==> src/rtl/wb_timer_if.sv <==
// Wishbone classic 16-bit bus bundle shared by the wb_timer responder and its bus master.
interface wb_timer_if #(
  parameter int ADDR_WIDTH = 24
);
  logic [ADDR_WIDTH-1:0] wb_adr_i;
  logic [15:0]           wb_dat_i;
  logic [15:0]           wb_dat_o;
  logic [1:0]            wb_sel_i;
  logic                  wb_we_i;
  logic                  wb_stb_i;
  logic                  wb_cyc_i;
  logic                  wb_ack_o;
  logic                  wb_err_o;

  modport master (
    output wb_adr_i, wb_dat_i, wb_sel_i, wb_we_i, wb_stb_i, wb_cyc_i,
    input  wb_dat_o, wb_ack_o, wb_err_o
  );

  modport slave (
    input  wb_adr_i, wb_dat_i, wb_sel_i, wb_we_i, wb_stb_i, wb_cyc_i,
    output wb_dat_o, wb_ack_o, wb_err_o
  );
endinterface

==> src/rtl/wb_timer.sv <==
// Wishbone responder timer: prescaled 16-bit up-counter with compare match and level interrupt.
module wb_timer #(
  parameter int          ADDR_WIDTH  = 24,
  parameter logic [15:0] RESET_PRESC = 16'h0000
) (
  input  logic      clk,
  input  logic      rst,
  wb_timer_if.slave bus,
  output logic      int_timer
);
  localparam logic [2:0] OFF_CTRL   = 3'd0;
  localparam logic [2:0] OFF_PRESC  = 3'd1;
  localparam logic [2:0] OFF_COUNT  = 3'd2;
  localparam logic [2:0] OFF_CMP    = 3'd3;
  localparam logic [2:0] OFF_STATUS = 3'd4;

  function automatic logic [15:0] f_merge(input logic [15:0] old_v, input logic [15:0] new_v,
                                          input logic [1:0] sel);
    f_merge = {sel[1] ? new_v[15:8] : old_v[15:8], sel[0] ? new_v[7:0] : old_v[7:0]};
  endfunction

  logic [2:0]            r_ctrl;
  logic [15:0]           r_presc;
  logic [15:0]           r_pre_cnt;
  logic [15:0]           r_count;
  logic [15:0]           r_cmp;
  logic                  r_match;
  logic                  r_ack;
  logic                  r_err;
  logic [15:0]           r_dat;
  logic [ADDR_WIDTH-1:0] w_adr;
  logic                  w_unused;
  logic [2:0]            w_off;
  logic                  w_req;
  logic                  w_mapped;
  logic                  w_wr;
  logic                  w_wr_ctrl;
  logic                  w_wr_presc;
  logic                  w_wr_count;
  logic                  w_wr_cmp;
  logic                  w_wr_status;
  logic                  w_clr;
  logic                  w_tick;
  logic                  w_hit;
  logic [15:0]           w_rdata;

  assign w_adr    = bus.wb_adr_i;
  assign w_unused = ^w_adr;
  assign w_off    = w_adr[3:1];

  // Bus request decode, per-register write strobes and read-data mux.
  always_comb begin
    w_req       = bus.wb_cyc_i & bus.wb_stb_i & ~r_ack & ~r_err;
    w_mapped    = (w_off <= OFF_STATUS);
    w_wr        = w_req & bus.wb_we_i & w_mapped & (|bus.wb_sel_i);
    w_wr_ctrl   = 1'b0;
    w_wr_presc  = 1'b0;
    w_wr_count  = 1'b0;
    w_wr_cmp    = 1'b0;
    w_wr_status = 1'b0;
    w_rdata     = 16'h0000;
    case (w_off)
      OFF_CTRL:   begin w_wr_ctrl   = w_wr; w_rdata = {13'd0, r_ctrl};  end
      OFF_PRESC:  begin w_wr_presc  = w_wr; w_rdata = r_presc;          end
      OFF_COUNT:  begin w_wr_count  = w_wr; w_rdata = r_count;          end
      OFF_CMP:    begin w_wr_cmp    = w_wr; w_rdata = r_cmp;            end
      OFF_STATUS: begin w_wr_status = w_wr; w_rdata = {15'd0, r_match}; end
      default:    w_rdata = 16'h0000;
    endcase
  end

  // Tick generation and compare; a PRESC write restarts the prescaler without ticking.
  always_comb begin
    w_clr  = w_wr_status & bus.wb_sel_i[0] & bus.wb_dat_i[0];
    w_tick = r_ctrl[0] & (r_pre_cnt == r_presc) & ~w_wr_presc;
    w_hit  = (r_count == r_cmp);
  end

  // Single-cycle ack/err response with registered read data.
  always_ff @(posedge clk or posedge rst) begin
    if (rst) begin
      r_ack <= 1'b0;
      r_err <= 1'b0;
      r_dat <= 16'h0000;
    end else begin
      r_ack <= w_req & w_mapped;
      r_err <= w_req & ~w_mapped;
      r_dat <= (w_req & w_mapped & ~bus.wb_we_i) ? w_rdata : 16'h0000;
    end
  end

  // Timer registers; CPU writes to COUNT take priority over a same-cycle tick.
  always_ff @(posedge clk or posedge rst) begin
    if (rst) begin
      r_ctrl    <= 3'd0;
      r_presc   <= RESET_PRESC;
      r_pre_cnt <= 16'h0000;
      r_count   <= 16'h0000;
      r_cmp     <= 16'hFFFF;
      r_match   <= 1'b0;
    end else begin
      if (w_wr_ctrl && bus.wb_sel_i[0]) r_ctrl <= bus.wb_dat_i[2:0];
      if (w_wr_presc) r_presc <= f_merge(r_presc, bus.wb_dat_i, bus.wb_sel_i);
      if (w_wr_cmp)   r_cmp   <= f_merge(r_cmp, bus.wb_dat_i, bus.wb_sel_i);

      if (w_wr_presc || !r_ctrl[0] || (r_pre_cnt == r_presc)) r_pre_cnt <= 16'h0000;
      else                                                     r_pre_cnt <= r_pre_cnt + 16'd1;

      if (w_wr_count)           r_count <= f_merge(r_count, bus.wb_dat_i, bus.wb_sel_i);
      else if (w_tick) begin
        if (w_hit && r_ctrl[2]) r_count <= 16'h0000;
        else                    r_count <= r_count + 16'd1;
      end

      r_match <= (w_tick & w_hit) | (r_match & ~w_clr);
    end
  end

  assign bus.wb_ack_o = r_ack;
  assign bus.wb_err_o = r_err;
  assign bus.wb_dat_o = r_dat;
  assign int_timer    = r_match & r_ctrl[1];
endmodule
==> src/flat_wrapper.sv <==
// flat-port wrapper written by rule: the top's interface ports become plain ports
module wb_timer_flat 
#(
  parameter int          ADDR_WIDTH  = 24,
  parameter logic [15:0] RESET_PRESC = 16'h0000
)
  (clk, rst, int_timer, bus_wb_adr_i, bus_wb_dat_i, bus_wb_sel_i, bus_wb_we_i, bus_wb_stb_i, bus_wb_cyc_i, bus_wb_dat_o, bus_wb_ack_o, bus_wb_err_o);
  wb_timer_if #(.ADDR_WIDTH(ADDR_WIDTH)) bus_i ();
  input  logic clk;
  input  logic rst;
  output logic int_timer;
  input wire logic [$bits(bus_i.wb_adr_i)-1:0] bus_wb_adr_i;
  input wire logic [$bits(bus_i.wb_dat_i)-1:0] bus_wb_dat_i;
  input wire logic [$bits(bus_i.wb_sel_i)-1:0] bus_wb_sel_i;
  input wire logic [$bits(bus_i.wb_we_i)-1:0] bus_wb_we_i;
  input wire logic [$bits(bus_i.wb_stb_i)-1:0] bus_wb_stb_i;
  input wire logic [$bits(bus_i.wb_cyc_i)-1:0] bus_wb_cyc_i;
  output wire logic [$bits(bus_i.wb_dat_o)-1:0] bus_wb_dat_o;
  output wire logic [$bits(bus_i.wb_ack_o)-1:0] bus_wb_ack_o;
  output wire logic [$bits(bus_i.wb_err_o)-1:0] bus_wb_err_o;
  assign bus_i.wb_adr_i = bus_wb_adr_i;
  assign bus_i.wb_dat_i = bus_wb_dat_i;
  assign bus_i.wb_sel_i = bus_wb_sel_i;
  assign bus_i.wb_we_i = bus_wb_we_i;
  assign bus_i.wb_stb_i = bus_wb_stb_i;
  assign bus_i.wb_cyc_i = bus_wb_cyc_i;
  assign bus_wb_dat_o = bus_i.wb_dat_o;
  assign bus_wb_ack_o = bus_i.wb_ack_o;
  assign bus_wb_err_o = bus_i.wb_err_o;
  wb_timer #(.ADDR_WIDTH(ADDR_WIDTH), .RESET_PRESC(RESET_PRESC)) u_core (.clk(clk), .rst(rst), .bus(bus_i), .int_timer(int_timer));
endmodule
==> config.mk <==
export PLATFORM = asap7
export DESIGN_NAME = wb_timer_flat
export DESIGN_NICKNAME = d
export VERILOG_FILES = /design/src/rtl/wb_timer_if.sv /design/src/rtl/wb_timer.sv /design/src/flat_wrapper.sv
export SDC_FILE = /design/constraint.sdc
export NUM_CORES = 1
export LEC_CHECK = 0
export BUFFER_PORTS_ARGS = -buffer_cell BUFx2_ASAP7_75t_R
export CORE_ASPECT_RATIO = 2
export CORE_UTILIZATION = 45
export CORNER = BC
export DETAILED_ROUTE_END_ITERATION = 8
export PLACE_DENSITY = 0.67
export SYNTH_ARGS = -nofsm -noshare
export SYNTH_HDL_FRONTEND = slang
export SYNTH_SLANG_ARGS = --single-unit
==> constraint.sdc <==
# times in ps, capacitances in fF
create_clock -name clk -period 440 [get_ports clk]
set_clock_uncertainty 10 [all_clocks]
set_input_delay 44 -clock clk [delete_from_list [all_inputs] [get_ports clk]]
set_output_delay 44 -clock clk [all_outputs]
set_load 3 [all_outputs]
### Word level (Yosys, flattened, before mapping)

Index checks and enable logic that the tools add are counted.

* $add $sub $neg: 2
* magnitude comparators: 1
* equal/unequal tests: 8
* multiplexer cells: 13
* bitwise logic cells: 23
* reductions and logical operators: 14

Operators with widths (number)
* 16-bit 2-to-1 mux: 5
* 16-bit one-hot mux with 5 select lines: 1
* 16-bit by 1-bit adder with 16-bit output (second input constant): 2
* 16-bit == test: 2
* 1-bit bitwise AND: 16
* 8-bit 2-to-1 mux: 2
* 2-bit AND reduction: 6
* 3-bit by 2-bit == test with 1-bit output (second input constant): 2
* 1-bit inverter: 6
* 1-bit 2-to-1 mux: 5
* 2-bit != test (second input constant): 2
* 3-bit by 1-bit == test with 1-bit output (second input constant): 1
* 3-bit == test (second input constant): 1
* 3-bit <= comparator (second input constant): 1
* 3-bit zero test: 1
* 1-bit logical AND: 2
* 1-bit logical OR: 2
* 2-bit nonzero test: 1
* 2-bit OR reduction: 1
* 1-bit zero test: 1
* 1-bit OR: 1

* register bits: 86
* logic and storage cells: 73

### Depth between registers and ports, before layout

Gate-level depths: netlist (run 1).

* depth in word-level cells: 12
* mapped depth: 11
* mapped depth without buffers: 7

### Worst setup path before layout (run 1)

OpenSTA, ideal clock, no wires.

* path kind: register to register
* start: register u_core.r_pre_cnt[0]
* end: register u_core.r_pre_cnt[15]
* library setup time: 14.8 ps
* arrival: 240.6 ps
* data required time: 415.2 ps
* setup slack: 174.6 ps
* stages on the path, launching flop included: 7
* path through: DFFASRHQNx1 -> OR5x1 -> OR3x2 -> OR4x2 -> OR5x1 -> OAI21x1 -> AND3x2

* word-level cells in the longest chain between the ends: 3

RTL lines
* start, declared: RTL line wb_timer.sv:24 `logic [15:0] r_pre_cnt;`
* start signal, assigned: RTL line wb_timer.sv:107 `else r_pre_cnt <= r_pre_cnt + 16'd1;`
* parallel branches: the longest is 2 deep, another holds 16-bit by 1-bit adder with 16-bit output
* 16-bit 2-to-1 mux (*): RTL line wb_timer.sv:106 `if (w_wr_presc || !r_ctrl[0] || (r_pre_cnt == r_presc)) r_pre_cnt <= 16'h0000;`

Mark *: on every way between the ends.
A chain may end at the register's enable or synchronous reset.

### Worst setup path after layout (run 1)

* start: register u_core.r_ack, in the netlist u_core.bus.wb_ack_o
* end: register u_core.r_count[13]

* word-level cells in the longest chain between the ends: 11

RTL lines
* start, declared: RTL line wb_timer.sv:28 `logic r_ack;`
* start signal, assigned: RTL line wb_timer.sv:86 `r_ack <= w_req & w_mapped;`
* 1-bit inverter (*): RTL line wb_timer.sv:53 `w_req = bus.wb_cyc_i & bus.wb_stb_i & ~r_ack & ~r_err;`
* 1-bit bitwise AND (*) (2 in a row): RTL line wb_timer.sv:53
* 1-bit bitwise AND (*) (3 in a row): RTL line wb_timer.sv:55 `w_wr = w_req & bus.wb_we_i & w_mapped & (|bus.wb_sel_i);`
* 1-bit 2-to-1 mux: RTL line wb_timer.sv:62 `case (w_off)`
* 1-bit inverter: RTL line wb_timer.sv:75 `w_tick = r_ctrl[0] & (r_pre_cnt == r_presc) & ~w_wr_presc;`
* 1-bit bitwise AND: RTL line wb_timer.sv:75
* 2-bit nonzero test (no line)
* 2-bit AND reduction (no line)
* end signal, assigned: RTL line wb_timer.sv:109 `if (w_wr_count) r_count <= f_merge(r_count, bus.wb_dat_i, bus.wb_sel_i);`
* end signal, assigned: RTL line wb_timer.sv:112 `else r_count <= r_count + 16'd1;`
* end, declared: RTL line wb_timer.sv:25 `logic [15:0] r_count;`

Every way passes the cells marked *; elsewhere a longest branch is shown, timed or not.

==> results.ini, run 1 <==
[timing]
fin_crit_ps=317
timing.final.ws_setup_ps=123
slew_headroom=0.591
tns_ps=0
min_period_over_period=0.721
rsz0062_at_grt=false
worst_slew_pin_slew_ps=131
fmax_mhz=3150
slew_violations=0
finalHoldViolations=0
setup_viol=0

[clocking]
clock-sinks=86
cts_buffers=9
cts_resized=0
clock_latency_ps=49
cts_max_level=3
postCtsSetupBuffers=0
clk_pin_slew_worst_paths_ps=20
cts.path.max_buffers=2
cts_tree=built
root_buffer=BUFx4

[logic_synthesis]
yosysTopAreaCellShare=0.449
yosysSeqAreaShare=0.449
synth_area_per_cell_um2=0.146
yosys_warnings=1
netlist_area_um2=72.7
synth_top_cells_by_area=DFFASRHQNx1 45%, NAND2x1 7.6%, OA21x2 7.2%
ys_ff_latch=86
ys_types=38
syn_inst=499
yosysTopAreaCell=DFFASRHQNx1

[place]
dpl_cell_area_um2=81.4
io_buffer_count=44
dp_hpwl_mm=1.11
pre_cts_ws_ps=98.8
gp_congestion=0.572

[worst_setup_path]
crit_path_top_delay_cell=DFFASRHQNx1
path_max_fanout=11
worstSetupEndpointType=register
crit_type=register to register
cp-start-kind=register
critPathRequiredTime_ps=466
cp_data_arrival_time_ps=343
max_stage_delay_ps=48
worstPathCellList=AND5x1 > AND2x2 > NAND2x1 > AND5x2 > AO22x1 > OA211x2 > NOR2x1

[routing]
ant_nets=0
drc=0
drt_wl_total_mm=1.46
dr.pass1.iters=4
wl_per_cell_um=1.92
vias_per_cell=6.55
drtIter0Drc=120
via_count=4992

[grt]
grt_pass1_wl_mm=2.30
grt-ovfl-total=0
grt_pass1_vias=4453
track_usage=0.0819
grt_max_degree=33

[die]
core_um2=159
die_w_um=11.0
die_area_um2=219
initial_core_util=0.458
dieHeight_um=20.0
ios=66
num_rows=66

[cells_and_area]
fin_nets=672
multi_input_area_um2=35.2
fin_area_um2=84.0
seqCellArea_um2=32.6
nFillCells=855
fin_util=0.529
final_layout_size_suffix_gt1_frac=0.319
syn_to_final_growth_pct=15.6
num_antenna_cells=0

[power_and_ir_drop]
static-leakage-power_uw=0.0427
ir_drop_mv=2.18
power.density_nw_per_um2=7380

[hold_path]
min_path_type=input pin to asynchronous set/reset pin

[flow_run]
drv_cap=0

[status]
status=finished clean

==> path summary, 6_finish.rpt <==
check                                      from                endpoint  slack [ps]  depth (start not counted)
max in group asynchronous                   rst         u_core.r_cmp[3]         319                          3
hold reg to reg            u_core.r_pre_cnt[14]    u_core.r_pre_cnt[14]          43                          1
min in group clk                    bus_wb_we_i  u_core.bus.wb_dat_o[0]           4                          3
hold / removal                              rst     u_core.r_pre_cnt[6]           2                          2
setup reg to reg            u_core.bus.wb_ack_o      u_core.r_count[13]         123                          7
setup / recovery            u_core.bus.wb_ack_o      u_core.r_count[13]         123                          7
==> flip-flops by register name (all words and copies together), names as in the netlist <==
name,count
u_core.bus.wb_dat_o,16
u_core.r_cmp,16
u_core.r_count,16
u_core.r_pre_cnt,16
u_core.r_presc,16
u_core.r_ctrl,3
u_core.bus.wb_ack_o,1
u_core.bus.wb_err_o,1
u_core.r_match,1
==> timing repair <==
| action | CTS | global route |
|---|---|---|
| endpoints found under the hold margin | 11 | 11 |
| hold buffers | 7 | 6 |
| endpoints found under the setup margin | 0 | 0 |
==> layout by cell type, fill, tap and decap left out, types with 15 or more instances in the layout <==
cell / synthesis / final
AND3x1: 19 / 19
AO21x1: 21 / 21
AO32x1: 15 / 15
BUFx2: 22 / 57
DFFASRHQNx1: 86 / 86
INVx1: 52 / 51
NAND2x1: 63 / 63
NOR2x1: 23 / 23
OA211x2: 15 / 15
OA21x2: 51 / 51
TIEHIx1: 1 / 86
XNOR2x2: 16 / 16
XOR2x2: 17 / 17
==> per-layer routing <==
metal | vias to the layer above | routed length [um] | global-route usage | part of all wire
M1 | 1871 | - | - | -
M2 | 2779 | 515 | 0.185 | 0.35
M3 | 308 | 784 | 0.173 | 0.54
M4 | 32 | 123 | 0.0169 | 0.084
M5 | 2 | 36 | 0.0229 | 0.025
M6 | 0 | 0 | 0 | 0
M7 | - | 0 | 0 | 0
==> cell families (layout without fill, tap and decap cells) <==
| group | count (synthesis) | after routing | share of synthesized area |
|---|---|---|---|
| XOR/XNOR | 33 | 33 | 0.0728 |
| AND/OR/NAND/NOR | 157 | 157 | 0.203 |
| other | 1 | 86 | 0.000602 |
| buffers and inverters | 84 | 130 | 0.0666 |
| AO/OA/AOI/OAI | 138 | 138 | 0.209 |
| flip-flops | 86 | 86 | 0.449 |
==> metrics by stage <==
step | power [uW] | cells | hold WS (ps)
after floorplan | 420 | 584 | 38.0
after global placement | 441 | 733 | 42.7
after detailed placement | 442 | 733 | 43.3
after CTS | 620 | 756 | 0.0425
after global routing | 637 | 762 | 1.72
final | 620 | 762 | 1.95
==> synthesized netlist by cell type, drive strengths merged <==
cell type	instances
AND3	20
OA222	1
AO32	15
XNOR2	16
OR4	10
NAND2	64
TIEHI	1
AND2	5
DFFASRHQN	86
NAND3	1
INV	53
OA211	15
AND5	4
OA31	1
BUF	31
OR5	5
AOI21	11
OR3	11
OAI22	4
XOR2	17
OAI21	9
NOR2	23
AO21	21
OA21	51
OR2	9
AND4	5
AO22	10
==> layout make-up <==
class | count | area share
well taps | 132 | 0.0458
inverters | 53 | 0.0279
tie cells | 86 | 0.0448
clock buffers | 11 | 0.0151
multi-input cells | 328 | 0.419
flip-flops and latches | 86 | 0.388
repair buffers | 61 | 0.0550
clock inverters | 5 | 0.00468
==> power by group <==
part | switching (uW) | internal [uW] | total [uW] | leakage, uW
combinational | 67.4 | 88.7 | 156 | 0.0317
sequential | 34.1 | 248 | 282 | 0.00977
clock | 106 | 75.9 | 182 | 0.00127
==> worst max-delay path, delay by kind of cell, from the launching register on <==
family | cells | cell delay [ps]
simple gates | 5 | 144
compound gates | 2 | 91
flops | 1 | 48
Note: power is estimated with default switching activity, not from simulation.
==> inputs of run 2 (changes only) <==
--- a/config.mk
+++ b/config.mk
@@ -10,7 +10,7 @@
 export CORE_UTILIZATION = 45
 export CORNER = BC
 export DETAILED_ROUTE_END_ITERATION = 8
-export PLACE_DENSITY = 0.67
+export PLACE_DENSITY = 0.69
 export SYNTH_ARGS = -nofsm -noshare
 export SYNTH_HDL_FRONTEND = slang
 export SYNTH_SLANG_ARGS = --single-unit
==> constraint.sdc (replaced) <==
# times in ps, capacitances in fF
create_clock -name clk -period 270 [get_ports clk]
set_clock_uncertainty 10 [all_clocks]
set_input_delay 27 -clock clk [delete_from_list [all_inputs] [get_ports clk]]
set_output_delay 27 -clock clk [all_outputs]
set_load 3 [all_outputs]
==> run 2 against run 1 <==
  * Non-clock buffer count up 69
  * Final cell count is 9.1% higher
  * Fmax is 21% higher
  * Flip-flop and latch count did not move
  * Via count up 4.4%
  * Final area rose by 6.6%
  * Combinational power rose by 85%
  * Sequential power grew 59%
  * Sequential share of layout area shrank 2.4 points
  * Critical path depth grew 1
  * Utilization grew 3.5 points
  * Critical path type unchanged
  * Critical endpoint is now u_core.r_count[8]
==> results.ini, run 2 (synthesis results as in run 1) <==
[cells_and_area]
final_layout_size_suffix_gt1_frac=0.386  ; was 0.319
syn_to_final_growth_pct=23.3  ; was 15.6%
fin_nets=741  ; was 672
num_antenna_cells=0  ; unchanged
fin_util=0.564  ; was 0.529
stdcell_count=831  ; was 762
final_common_cell=BUFx2
layout_common_cells=87 x BUFx2, 86 x DFFASRHQNx1, 86 x TIEHIx1  ; was 86 x DFFASRHQNx1, 86 x TIEHIx1, 63 x NAND2x1

[timing]
slew_headroom=0.700  ; was 0.591
timing.final.ws_setup_ps=6.92  ; was 123 ps
slew_violations=0  ; unchanged
min_period_over_period=0.974  ; was 0.721
fmax_mhz=3800  ; was 3150 MHz
fin_crit_ps=263  ; was 317 ps
worst_slew_pin_slew_ps=95.9  ; was 131 ps
rsz0062_at_grt=false  ; unchanged
finalHoldViolations=0  ; unchanged
setup_viol=0  ; unchanged
tns_ps=0  ; unchanged

[die]
initial_core_util=0.458  ; unchanged
core_um2=159  ; unchanged
die_w_um=11.0  ; unchanged
die_area_um2=219  ; unchanged
dieHeight_um=20.0  ; unchanged
num_rows=66  ; unchanged
ios=66  ; unchanged

[place]
dp_hpwl_mm=1.19  ; was 1.11 mm
dp.cells=773  ; was 733
gp_congestion=0.555  ; was 0.572
io_buffer_count=44  ; unchanged
pre_cts_ws_ps=11.0  ; was 98.8 ps

[clocking]
cts.path.max_buffers=2  ; unchanged
clk_pin_slew_worst_paths_ps=21  ; was 20 ps
cts_max_level=3  ; unchanged
clock-sinks=86  ; unchanged
cts_tree=built  ; unchanged
root_buffer=BUFx4  ; unchanged
clock_latency_ps=49  ; about the same
postCtsSetupBuffers=0  ; unchanged
cts_buffers=9  ; unchanged

[flow_run]
drv_cap=0  ; unchanged

[worst_setup_path]
critPathRequiredTime_ps=303  ; was 466 ps
crit_type=register to register  ; unchanged
path_max_fanout=14  ; was 11
cp_data_arrival_time_ps=297  ; was 343 ps
worstSetupEndpointType=register  ; unchanged
cp-start-kind=register  ; unchanged

[power_and_ir_drop]
power_frac_clock=0.277  ; was 0.293
p_sw_frac=0.335  ; was 0.334
share_seq_of_total_power=0.440  ; was 0.455
power.internal_uw=678  ; was 413 uW
p_switching_uw=342  ; was 207 uW
power.density_nw_per_um2=11400  ; was 7380 nW/um2
ir_drop_mv=3.76  ; was 2.18 mV
design_power_total_uw=1020  ; was 620 uW
pwr-share-comb=0.283  ; was 0.252
static-leakage-power_uw=0.0489  ; was 0.0427 uW

[grt]
grt_max_degree=31  ; was 33
grt_pass1_wl_mm=2.47  ; was 2.30 mm
grt_pass1_vias=4986  ; was 4,453
grt-ovfl-total=0  ; unchanged
track_usage=0.0873  ; was 0.0819

[routing]
drtIter0Drc=109  ; was 120
vias_per_cell=6.27  ; was 6.55
drc=0  ; unchanged
dr.pass1.iters=4  ; unchanged
drt_wl_total_mm=1.54  ; was 1.46 mm
ant_nets=0  ; unchanged
wl_per_cell_um=1.85  ; was 1.92 um
via_count=5213  ; was 4,992

[status]
status=finished clean  ; unchanged

[hold_path]
min_path_type=input pin to register  ; was input pin to asynchronous set/reset pin

-- run 2: cell count changes in the layout (fill, tap and decap cells not counted), sizes merged --
cell	change
BUF	+69
-- run 2: path summary, 6_finish.rpt --
check	from	endpoint	slack [ps]	cells after the start
worst max-delay path	u_core.r_pre_cnt[5]	u_core.r_count[8]	7	8
worst max register to register	u_core.r_pre_cnt[5]	u_core.r_count[8]	7	8
max in group asynchronous	rst	u_core.r_cmp[2]	167	5
worst min-delay path	bus_wb_dat_i[11]	u_core.r_count[11]	4	4
min in group asynchronous	rst	u_core.r_pre_cnt[7]	4	4
worst min register to register	u_core.r_pre_cnt[4]	u_core.r_pre_cnt[4]	44	2
-- run 2: area by class of cell --
cell class | count | area (um2)
clock inverters | 5 | 0.394
fillers | 908 | 69.2
clock buffers | 11 | 1.17
tie cells | 86 | 3.76
multi-input cells | 328 | 35.2
inverters | 53 | 2.35
well taps | 132 | 3.85
flip-flops and latches | 86 | 32.6
repair buffers | 130 | 10.3
-- run 2: power groups by stage --
stage	Sequential [uW]	Combinational (uW)	Clock, uW
2_1_floorplan	456	227	0
3_3_place_gp	459	272	0
3_5_place_dp	461	274	0
4_1_cts	449	288	286
5_1_grt	452	302	296
6_report	449	289	283
-- run 2: layer usage --
metal	vias up	share of wire	routed length, um	track usage
M7	-	0	0	0
M5	0	0.020	31	0.0209
M4	30	0.081	125	0.0151
M6	0	0	0	0
M2	2891	0.36	547	0.194
M3	283	0.54	834	0.192
M1	2009	-	-	-
-- run 2: worst max-delay path, cell delays in order, from the launching register on --
cell and delay (ps):
DFFASRHQNx1 53, XNOR2x2 25, AND4x1 23, AND5x1 31
AND5x2 36, AO22x1 28, BUFx6f 22, AOI21x1 10
AO21x1 17
-- run 2: repair_timing --
item / CTS / global route
hold buffers: 42 / 0
endpoints found under the hold margin: 67 / 0
gates resized for setup: 0 / 0
-- run 2: through the flow --
stage	cell area, um2	hold WS, ps
finish	89.6	3.73
global route	89.6	2.73
CTS	89.6	3.59
detailed placement	85.0	35.3
global placement	85.0	36.0
floorplan	76.4	21.0
